<file path="src/rtl/avionics_pkg.sv">
// rtl/avionics_pkg.sv - shared avionics definitions for the byte/word memory paths
package avionics_pkg;

    typedef enum logic {
        WB_EMPTY   = 1'b0,
        WB_HAVE_LO = 1'b1
    } wb_state_e;

    localparam logic [7:0] WB_PAD_BYTE_DEFAULT = 8'h00;

    // Low byte first: the first byte of a pair lands in bits [7:0].
    function automatic logic [15:0] wb_pack_word(input logic [7:0] hi, input logic [7:0] lo);
        return {hi, lo};
    endfunction

endpackage

</file>
<file path="src/rtl/write_buffer_if.sv">
// rtl/write_buffer_if.sv - byte-in / word-write bundle of the write buffer
interface write_buffer_if #(
    parameter int CNT_W = 16
);
    logic             BYTE_VALID;
    logic [7:0]       BYTE_IN;
    logic             FLUSH;
    logic             WRITE_DONE;
    logic             BYTE_READY;
    logic             WRITE_CMD;
    logic [15:0]      DATA_WRITE;
    logic             OVERFLOW;
    logic [CNT_W-1:0] WORDS_WRITTEN;

    modport master (
        output BYTE_VALID, BYTE_IN, FLUSH, WRITE_DONE,
        input  BYTE_READY, WRITE_CMD, DATA_WRITE, OVERFLOW, WORDS_WRITTEN
    );

    modport slave (
        input  BYTE_VALID, BYTE_IN, FLUSH, WRITE_DONE,
        output BYTE_READY, WRITE_CMD, DATA_WRITE, OVERFLOW, WORDS_WRITTEN
    );
endinterface

</file>
<file path="src/rtl/write_buffer.sv">
// rtl/write_buffer.sv - packs byte pairs into 16-bit words and issues held write commands
module write_buffer
    import avionics_pkg::*;
#(
    parameter logic [7:0] PAD_BYTE = WB_PAD_BYTE_DEFAULT,
    parameter int         CNT_W    = 16
) (
    input  logic          CLK_48MHZ,
    input  logic          RESET,
    write_buffer_if.slave bus
);

    wb_state_e        state_q, state_d;
    logic [7:0]       lo_q, lo_d;
    logic             pending_q, pending_d;
    logic [15:0]      data_q, data_d;
    logic             flush_req_q, flush_req_d;
    logic             overflow_q, overflow_d;
    logic [CNT_W-1:0] count_q, count_d;

    logic      byte_ready;
    logic      accept;
    logic      stage_free;
    logic      load;
    logic [15:0] word;
    wb_state_e state_after_byte;

    // A second byte can only be refused when it would complete a word with nowhere to go.
    assign byte_ready = !(pending_q && (state_q == WB_HAVE_LO) && !bus.WRITE_DONE) && !flush_req_q;
    assign accept     = bus.BYTE_VALID && byte_ready;
    assign stage_free = !pending_q || bus.WRITE_DONE;

    always_comb begin
        state_d          = state_q;
        lo_d             = lo_q;
        pending_d        = pending_q;
        data_d           = data_q;
        flush_req_d      = flush_req_q;
        overflow_d       = overflow_q;
        count_d          = count_q;
        load             = 1'b0;
        word             = data_q;
        state_after_byte = state_q;

        if (accept) begin
            if (state_q == WB_EMPTY) begin
                lo_d             = bus.BYTE_IN;
                state_after_byte = WB_HAVE_LO;
            end else begin
                load             = 1'b1;
                word             = wb_pack_word(bus.BYTE_IN, lo_q);
                state_after_byte = WB_EMPTY;
            end
        end else if (bus.BYTE_VALID) begin
            overflow_d = 1'b1;
        end
        state_d = state_after_byte;

        // Flush acts on the state left after this cycle's byte, so a byte plus flush pads at once.
        if (bus.FLUSH && (state_after_byte == WB_HAVE_LO)) begin
            flush_req_d = 1'b1;
        end
        if (flush_req_d && (state_after_byte == WB_HAVE_LO) && stage_free && !load) begin
            load        = 1'b1;
            word        = wb_pack_word(PAD_BYTE, lo_d);
            state_d     = WB_EMPTY;
            flush_req_d = 1'b0;
        end

        if (bus.WRITE_DONE && pending_q) begin
            pending_d = 1'b0;
            count_d   = count_q + CNT_W'(1);
        end
        if (load) begin
            pending_d = 1'b1;
            data_d    = word;
        end
    end

    always_ff @(posedge CLK_48MHZ or negedge RESET) begin
        if (!RESET) begin
            state_q     <= WB_EMPTY;
            lo_q        <= 8'h00;
            pending_q   <= 1'b0;
            data_q      <= 16'h0000;
            flush_req_q <= 1'b0;
            overflow_q  <= 1'b0;
            count_q     <= '0;
        end else begin
            state_q     <= state_d;
            lo_q        <= lo_d;
            pending_q   <= pending_d;
            data_q      <= data_d;
            flush_req_q <= flush_req_d;
            overflow_q  <= overflow_d;
            count_q     <= count_d;
        end
    end

    assign bus.BYTE_READY    = byte_ready;
    assign bus.WRITE_CMD     = pending_q;
    assign bus.DATA_WRITE    = data_q;
    assign bus.OVERFLOW      = overflow_q;
    assign bus.WORDS_WRITTEN = count_q;

endmodule

</file>
<file path="src/flat_wrapper.sv">
// flat-port wrapper written by rule: the top's interface ports become plain ports
module write_buffer_flat import avionics_pkg::*;
#(
    parameter logic [7:0] PAD_BYTE = WB_PAD_BYTE_DEFAULT,
    parameter int         CNT_W    = 16
)
  (CLK_48MHZ, RESET, bus_BYTE_VALID, bus_BYTE_IN, bus_FLUSH, bus_WRITE_DONE, bus_BYTE_READY, bus_WRITE_CMD, bus_DATA_WRITE, bus_OVERFLOW, bus_WORDS_WRITTEN);
  write_buffer_if #(.CNT_W(CNT_W)) bus_i ();
  input  logic CLK_48MHZ;
  input  logic RESET;
  input wire logic [$bits(bus_i.BYTE_VALID)-1:0] bus_BYTE_VALID;
  input wire logic [$bits(bus_i.BYTE_IN)-1:0] bus_BYTE_IN;
  input wire logic [$bits(bus_i.FLUSH)-1:0] bus_FLUSH;
  input wire logic [$bits(bus_i.WRITE_DONE)-1:0] bus_WRITE_DONE;
  output wire logic [$bits(bus_i.BYTE_READY)-1:0] bus_BYTE_READY;
  output wire logic [$bits(bus_i.WRITE_CMD)-1:0] bus_WRITE_CMD;
  output wire logic [$bits(bus_i.DATA_WRITE)-1:0] bus_DATA_WRITE;
  output wire logic [$bits(bus_i.OVERFLOW)-1:0] bus_OVERFLOW;
  output wire logic [$bits(bus_i.WORDS_WRITTEN)-1:0] bus_WORDS_WRITTEN;
  assign bus_i.BYTE_VALID = bus_BYTE_VALID;
  assign bus_i.BYTE_IN = bus_BYTE_IN;
  assign bus_i.FLUSH = bus_FLUSH;
  assign bus_i.WRITE_DONE = bus_WRITE_DONE;
  assign bus_BYTE_READY = bus_i.BYTE_READY;
  assign bus_WRITE_CMD = bus_i.WRITE_CMD;
  assign bus_DATA_WRITE = bus_i.DATA_WRITE;
  assign bus_OVERFLOW = bus_i.OVERFLOW;
  assign bus_WORDS_WRITTEN = bus_i.WORDS_WRITTEN;
  write_buffer #(.PAD_BYTE(PAD_BYTE), .CNT_W(CNT_W)) u_core (.CLK_48MHZ(CLK_48MHZ), .RESET(RESET), .bus(bus_i));
endmodule
</file>
<file path="config.mk">
export PLATFORM = asap7
export DESIGN_NAME = write_buffer_flat
export DESIGN_NICKNAME = d
export VERILOG_FILES = /design/src/rtl/avionics_pkg.sv /design/src/rtl/write_buffer_if.sv /design/src/rtl/write_buffer.sv /design/src/flat_wrapper.sv
export SDC_FILE = /design/constraint.sdc
export NUM_CORES = 1
export LEC_CHECK = 0
export BUFFER_PORTS_ARGS = -buffer_cell BUFx2_ASAP7_75t_R
export CAP_MARGIN = 0
export CORE_UTILIZATION = 54
export CORNER = BC
export CTS_CLUSTER_SIZE = 10
export DETAILED_ROUTE_END_ITERATION = 12
export PLACE_DENSITY = 0.79
export SLEW_MARGIN = 40
export SYNTH_ARGS = -nofsm -noshare
export SYNTH_HDL_FRONTEND = slang
export SYNTH_SLANG_ARGS = --single-unit
</file>
<file path="constraint.sdc">
# times in ps, capacitances in fF
create_clock -name CLK_48MHZ -period 240 [get_ports CLK_48MHZ]
set_input_delay 60 -clock CLK_48MHZ [delete_from_list [all_inputs] [get_ports CLK_48MHZ]]
set_output_delay 60 -clock CLK_48MHZ [all_outputs]
set_load 2 [all_outputs]
</file>
==> Word-level counts from Yosys, hierarchy flattened <==
Index checks and enable logic that the tools add are counted.
{ "totals": {"word_cells": 44, "register_bits": 44, "output_inout_bits": 35, "inputBits": 13} }
{ "classes": {"mux": 15, "add_sub_neg": 1, "n_reduce_logical": 20, "bitwise": 1} }
{ "ops": {"columns": ["op", "n"], "rows": [
  ["$mux W16", 3],
  ["$add A16 B1 Y16 const B", 1],
  ["$mux W8", 2],
  ["$mux W1", 10],
  ["$logic_and A1 B1 Y1", 9],
  ["$reduce_bool A2 Y1", 3],
  ["$logic_not A1 Y1", 5],
  ["$reduce_and A3 Y1", 1],
  ["$reduce_and A2 Y1", 1],
  ["$logic_or A1 B1 Y1", 1],
  ["$not A1 Y1", 1]
]} }

==> Longest topological paths before layout <==
Gate-level depths: netlist (run 1).
{ "logic_depth": {"depth_word": 13, "mapped_depth": 7, "depth_no_buf": 4} }

==> Worst setup path after synthesis (run 1) <==
No wires, ideal clock.
{ "synth_timing": {"path_type": "register -> register", "from": "register u_core.pending_q, in the netlist u_core.bus.WRITE_CMD", "to": "register u_core.data_q[14], in the netlist u_core.bus.DATA_WRITE[14]", "setup_ps": 14.8, "t_arrival_ps": 165.0, "stages_incl_launch_ff": 7, "synth_period_minus_slack_ps": 179.8, "path_slack_ps": 60.2, "t_required_ps": 225.2, "path_buffers": 2, "cell_sequence": "DFFASRHQNx1 -> NOR2x1 -> OR3x1 -> BUFx3 -> BUFx3 -> NAND2x1 -> OA211x2"} }
{ "synth_via": {"elab_chain_cells": 13, "word_cells_on_any_way": 20, "cone_classes": "mux: 5; reduce/logical: 15"} }
{ "synth_rtl": {"columns": ["item", "line_no", "text"], "rows": [
  ["start: declaration", "write_buffer.sv:15", "logic pending_q, pending_d;"],
  ["start signal: assignment", "write_buffer.sv:92", "pending_q <= pending_d;"],
  ["$logic_and A1 B1 Y1 (2 in a row)", "write_buffer.sv:29", "assign byte_ready = !(pending_q && (state_q == WB_HAVE_LO) && !bus.WRITE_DONE) && !flush_req_q;"],
  ["$logic_not A1 Y1", "write_buffer.sv:29", null],
  ["$logic_and A1 B1 Y1", "write_buffer.sv:29", null],
  ["$logic_and A1 B1 Y1", "write_buffer.sv:30", "assign accept = bus.BYTE_VALID && byte_ready;"],
  ["$mux W1", "write_buffer.sv:45", "if (accept) begin"],
  ["$logic_and A1 B1 Y1", "write_buffer.sv:60", "if (bus.FLUSH && (state_after_byte == WB_HAVE_LO)) begin"],
  ["$mux W1", "write_buffer.sv:60", null],
  ["$logic_and A1 B1 Y1 (3 in a row)", "write_buffer.sv:63", "if (flush_req_d && (state_after_byte == WB_HAVE_LO) && stage_free && !load) begin"],
  ["$reduce_bool A2 Y1 (no source line) / $mux W1 (equally long branches)", null, null],
  ["$reduce_and A3 Y1 (no source line)", null, null],
  ["end signal: assignment", "write_buffer.sv:93", "data_q <= data_d;"],
  ["end: declaration", "write_buffer.sv:16", "logic [15:0] data_q, data_d;"]
]} }
Several ways; a longest one is shown, not always the timed one.
A chain may end at the register's enable or synchronous reset.

==> Worst setup path in the final report (run 1) <==
{ "layout_timing": {"from": "register u_core.pending_q, in the netlist u_core.bus.WRITE_CMD", "to": "output bus_BYTE_READY"} }
{ "layout_via": {"elab_chain_cells": 4} }
{ "layout_rtl": {"columns": ["item", "line_no", "text"], "rows": [
  ["$logic_and A1 B1 Y1 (2 in a row)", "write_buffer.sv:29", null],
  ["$logic_not A1 Y1", "write_buffer.sv:29", null],
  ["$logic_and A1 B1 Y1", "write_buffer.sv:29", null],
  ["end: declaration", "flat_wrapper.sv:15", "output wire logic [$bits(bus_i.BYTE_READY)-1:0] bus_BYTE_READY;"]
]} }
Every way passes these cells.

==> run metrics, run 1 <==
CTS tree=built; warnings from Yosys=1; drt drc=0; Seq/Total Area, Yosys=0.546; number of routed nets with antenna violations=0; Post-Route WL=536 um; Sink Count=44; area grow syn2layout=23.7%; CP top delay family=flip-flops; Final period util=0.920; Distinct cells, synth=26; cell area power density=32200 mW/mm^2; CP endpoint kind=primary output; total number of vias=around 2100; final hold viol count=0; Syn Inst Count=about 200; Crit-path slowest cell=DFFASRHQNx1; final worst slack=between 15 and 20 ps; post-DP HPWL=397 um; Clk pin slew, worst setup/hold paths=roughly 32 ps; switch share=0.377; worst rel slew slack=0.538; Via-to-Cell Ratio=6.11; core area=roughly 54 um^2; Hold Crit Class=primary input to flop; most common cell after layout, fill and taps aside=BUFx2; Starting Density=0.563; largest net degree at the start of global routing=45; I/O Buffers=47; #FFs+latches synth=44; DR iter-0 viols=46; routability cong.=between 0.5 and 0.6; CTS max path bufs=2; worst skew pair latency=42 ps; antenna cells=0; Synth Flop Type=DFFASRHQNx1; Async S/R FF share, synth=1.00; Max Cap Viol=0; chip height=around 9.5 um; wl on M2=~180 um; fillers=~300; synthesized area per cell=0.157 um^2; nets=about 300; Critical Path AT=about 160 ps; DR pass1 iterations=2; Critical path buffers and inverters=1; Worst-Margin Slew=148 ps; Setup Crit Path Kind=flop to primary output; slowest stage delay, CP=slightly below 60 ps; fin. max-slew vios=0; Final Util=0.696; CP required=roughly 180 ps; Post-CTS Hold Buffers=0; critical path fanouts, max=6; M3 wire length=270 um; maximum vdd drop=between 5 and 6 mV; first-pass GRT wire length=around 900 um; die area=just over 90 um^2; Final Critical Period=221 ps; setup violators final=0; Post-Synthesis Cell Area=between 30 and 40 um^2; gr ovfl total=0; RSZ-0062 raised after global routing=false; share of layout cells above drive strength 1=0.355; Net Sw Power=0.000458 W; Leak=17.2 nW; Sum Neg Setup Slack=0 ps; most frequent cells in the layout=BUFx2, INVx1, DFFASRHQNx1, TIEHIx1, NAND2x1; clock buffer count from CTS=5; Comb power frac=0.460; status=finished clean; aggregate global-route resource usage=0.0795; Max H-tree Level=2; Flop pwr share=0.426; Die Wd=~9.5 um; clock power share=0.114; Setup WS pre-CTS=33.8 ps; fin area=roughly 38 um^2; IO Pins=48; crit start category=flop; CP cell instances=OR2x2 > OA21x2 > BUFx2; Clk Tree Root Cell=BUFx2; Max Clock Skew=approximately 4.4 ps; Area after DPL=roughly 37 um^2; M4 WL post-DR=between 50 and 60 um; cts repair resizes=0; wire length per cell=~1.6 um; vias in the first global route=approximately 2000; Achievable Freq=between 4000 and 5000 MHz; cell internal pwr=approximately 0.00076 W; Post-CTS Setup Bufs=0; Std-Cell Rows=27; hold_ws=about 31 ps
-- cell type report --
cell class	instances	area, um^2	share of cell area
inverters	46	2.01	0.0532
clock buffers	5	0.365	0.00965
flip-flops and latches	44	16.7	0.441
multi-input cells	98	11.3	0.298
repair buffers	50	3.69	0.0976
well taps	54	1.57	0.0417
tie cells	44	1.92	0.0509
clock inverters	3	0.277	0.00733
-- worst paths after layout --
kind | slack, ps | to | from | depth (start not counted)
max | 19 | bus_BYTE_READY | u_core.bus.WRITE_CMD | 3
min | 31 | u_core.lo_q[0] | bus_BYTE_IN[0] | 2
max reg2reg | 35 | u_core.bus.DATA_WRITE[14] | u_core.flush_req_q | 4
min reg2reg | 37 | u_core.bus.OVERFLOW | u_core.bus.OVERFLOW | 1
max in group asynchronous | 165 | u_core.bus.WORDS_WRITTEN[2] | RESET | 1
min in group asynchronous | 40 | u_core.bus.DATA_WRITE[14] | RESET | 1
-- per-stage QoR --
step	total power, W	std cells
final	0.00122	344
after global routing	0.00126	344
after CTS	0.00122	344
after detailed placement	0.00109	336
after global placement	0.00108	336
after floorplan	0.000943	238
-- cells by family (layout without fill, tap and decap cells) --
family,Yosys count,after routing,share of synthesized area
flip-flops,44,44,0.546
buffers and inverters,52,104,0.0840
XOR/XNOR,13,13,0.0711
AO/OA/AOI/OAI,37,37,0.146
other,1,44,0.00143
AND/OR/NAND/NOR,48,48,0.152
-- state kept, by name, summed over array words and instances, names as in the netlist --
register                  cells
u_core.lo_q                   8
u_core.state_q                1
u_core.flush_req_q            1
u_core.bus.OVERFLOW           1
u_core.bus.DATA_WRITE        16
u_core.bus.WRITE_CMD          1
u_core.bus.WORDS_WRITTEN     16
-- power groups by stage --
| stage | combinational [W] | clock (W) | sequential (W) |
|---|---|---|---|
| after detailed placement | 0.000560 | 0 | 0.000526 |
| after floorplan | 0.000433 | 0 | 0.000510 |
| after global placement | 0.000555 | 0 | 0.000525 |
| final | 0.000559 | 0.000138 | 0.000518 |
| after CTS | 0.000562 | 0.000140 | 0.000518 |
| after global routing | 0.000588 | 0.000148 | 0.000525 |
-- cells in the mapped netlist, drive strengths merged, types with 6 or more instances --
library cell,n,area share
OR5,7,0.027
XNOR2,13,0.071
OR3,7,0.023
DFFASRHQN,44,0.55
OA222,8,0.046
OA21,9,0.030
BUF,6,0.018
AO21,7,0.020
NAND2,17,0.049
OA211,8,0.031
INV,46,0.066
OR2,6,0.017
-- per-layer routing --
metal,GRT usage,share of wire
M3,0.159,0.50
M4,0.0312,0.097
M5,0.0345,0.054
M6,0,0
M2,0.165,0.34
M7,0,0
No activity file was read; power rests on OpenSTA's default activity.
==> run 2, diff against run 1 <==
--- a/config.mk
+++ b/config.mk
@@ -6,8 +6,10 @@
 export NUM_CORES = 1
 export LEC_CHECK = 0
+export ABC_AREA = 0
 export BUFFER_PORTS_ARGS = -buffer_cell BUFx2_ASAP7_75t_R
 export CAP_MARGIN = 0
 export CORE_UTILIZATION = 54
 export CORNER = BC
+export CTS_CLUSTER_DIAMETER = 50
 export CTS_CLUSTER_SIZE = 10
 export DETAILED_ROUTE_END_ITERATION = 12
--- a/constraint.sdc
+++ b/constraint.sdc
@@ -3,3 +3,3 @@
 set_input_delay 60 -clock CLK_48MHZ [delete_from_list [all_inputs] [get_ports CLK_48MHZ]]
 set_output_delay 60 -clock CLK_48MHZ [all_outputs]
-set_load 2 [all_outputs]
+set_load 5 [all_outputs]
==> run 2 against run 1 <==
Worst setup slack got worse by 0.75 ps; clock-buffer cell count increased by 1; global-route usage decreased by 0.33 points; die area unchanged; sequential share of layout area decreased by 0.14 points; sequential cell count unchanged; wire length decreased by 4.1%; maximum frequency decreased by 0.34%; total power increased by 8.9%; combinational power increased by 17%.
==> run metrics, run 2 (same netlist as run 1, synthesis figures left out) <==
status=finished clean; number of routed nets with antenna violations=0 (unchanged); antenna cells=0 (unchanged); slowest stage delay, CP=58 ps (about the same); Max Cap Viol=0 (unchanged); area grow syn2layout=24.0%; Max H-tree Level=2 (unchanged); CTS max path bufs=2 (unchanged); vias in the first global route=1934 (-2.8%); routability cong.=0.513 (about the same); aggregate global-route resource usage=0.0762 (-0.00333); drt drc=0 (unchanged); Clk pin slew, worst setup/hold paths=31 ps (about the same); Post-CTS Hold Buffers=0 (unchanged); Crit-path slowest cell=DFFASRHQNx1; gr ovfl total=0 (unchanged); Die Wd=9.52 um (unchanged); Std-Cell Rows=27 (unchanged); core area=54.3 um^2 (unchanged); Post-Route WL=514 um (-4.1%); RSZ-0062 raised after global routing=false; Via-to-Cell Ratio=6.04 (-1.1%); fillers=309 (+2.0%); Critical path buffers and inverters=1 (unchanged); final hold viol count=0 (unchanged); worst skew pair latency=41 ps (about the same); Final Critical Period=222 ps (+0.746 ps); chip height=9.52 um (unchanged); Sum Neg Setup Slack=0 ps (unchanged); cell area power density=34900 mW/mm^2 (+8.6%); Critical Path AT=162 ps (about the same); total number of vias=2079 (-1.1%); nets=302 (unchanged); I/O Buffers=47 (unchanged); Final period util=0.923 (+0.00311); CP cell instances=OR2x2 > OA21x2 > BUFx2; IO Pins=48 (unchanged); Overall Power=0.00132 W (+8.9%); post-DP HPWL=387 um (-2.6%); CTS tree=built; storage element area=16.7 um^2 (unchanged); fin. max-slew vios=0 (unchanged); wire length per cell=1.49 um (-4.1%); share of layout cells above drive strength 1=0.355 (unchanged); Clk Tree Root Cell=BUFx2; Hold Crit Class=primary input to flop; most common cell after layout, fill and taps aside=BUFx2; Starting Density=0.563 (unchanged); worst rel slew slack=0.562 (+0.0241); most frequent cells in the layout=BUFx2, INVx1, DFFASRHQNx1, TIEHIx1, NAND2x1; first-pass GRT wire length=874 um (-3.1%); die area=90.7 um^2 (unchanged); Achievable Freq=4510 MHz (-0.34%); setup violators final=0 (unchanged); Post-CTS Setup Bufs=0 (unchanged); Sink Count=44 (unchanged); worst hold path depth=2 (unchanged); maximum vdd drop=6.62 mV (+22%); reg2reg path depth=4 (unchanged); Max Clock Skew=3.98 ps (-0.456 ps); stages on the worst setup path=3 (unchanged); CP top delay family=flip-flops; cts repair resizes=0 (unchanged); Leak=17.3 nW (+0.76%); CP endpoint kind=primary output; clock buffer count from CTS=5 (unchanged); crit start category=flop; CP required=180 ps (about the same); Setup Crit Path Kind=flop to primary output; DR pass1 iterations=4 (+2); multi-input logic area=11.3 um^2 (unchanged); critical path fanouts, max=6 (unchanged); largest net degree at the start of global routing=45 (unchanged); DR iter-0 viols=58 (+26%); Worst-Margin Slew=140 ps (-7.72 ps)
[run 2: changes by cell type in the layout (fill, tap and decap cells not counted), sizes merged]
cell / before / now
BUF: 55 / 56
INV: 49 / 48
[run 2: layout make-up]
cell class | instances | share of cell area
clock buffer | 6 | 0.0158
clock inverter | 2 | 0.00423
inverter | 46 | 0.0531
multi-input combinational | 98 | 0.297
sequential | 44 | 0.440
tap | 54 | 0.0415
tie | 44 | 0.0508
timing repair buffer | 50 | 0.0973
[run 2: report_power, final]
| group | internal, W | total, W | switching [W] |
|---|---|---|---|
| Combinational | 0.000293 | 0.000652 | 0.000359 |
| Clock | 0.0000619 | 0.000155 | 0.0000932 |
| Sequential | 0.000428 | 0.000517 | 0.0000887 |
[run 2: worst paths after layout]
| check | startpoint | end | slack, ps |
|---|---|---|---|
| worst min-delay path | bus_BYTE_IN[5] | u_core.lo_q[5] | 33 |
| worst max register to register | u_core.flush_req_q | u_core.bus.DATA_WRITE[15] | 37 |
| max in group asynchronous | RESET | u_core.bus.DATA_WRITE[4] | 169 |
| worst max-delay path | u_core.bus.WRITE_CMD | bus_BYTE_READY | 18 |
| worst min register to register | u_core.bus.OVERFLOW | u_core.bus.OVERFLOW | 37 |
| min in group asynchronous | RESET | u_core.lo_q[6] | 40 |
[run 2: worst reg2reg max path, stage delays in order (launching register included)]
cell	delay [ps]
DFFASRHQNx1	69
NAND3x1	50
AO21x1	19
AO21x1	28
OA211x2	24
[run 2: per-layer routing]
layer  vias up  track usage  wire length, um
M1         774            -                -
M2        1133        0.161              173
M3         138        0.151              254
M4          34       0.0253               57
M5           0       0.0374               29
M6           0            0                0
M7           -            0                0
[run 2: metrics by stage]
step	setup WS, ps	std cells	util	instance area (um^2)	hold WS, ps
after global placement	35.5	336	0.684	37.1	36.9
after CTS	17.4	344	0.698	37.9	31.8
final	18.4	344	0.698	37.9	32.7
after floorplan	60.2	238	-	32.4	35.9
after detailed placement	34.4	336	0.684	37.1	37.2
after global routing	13.6	344	0.698	37.9	30.4
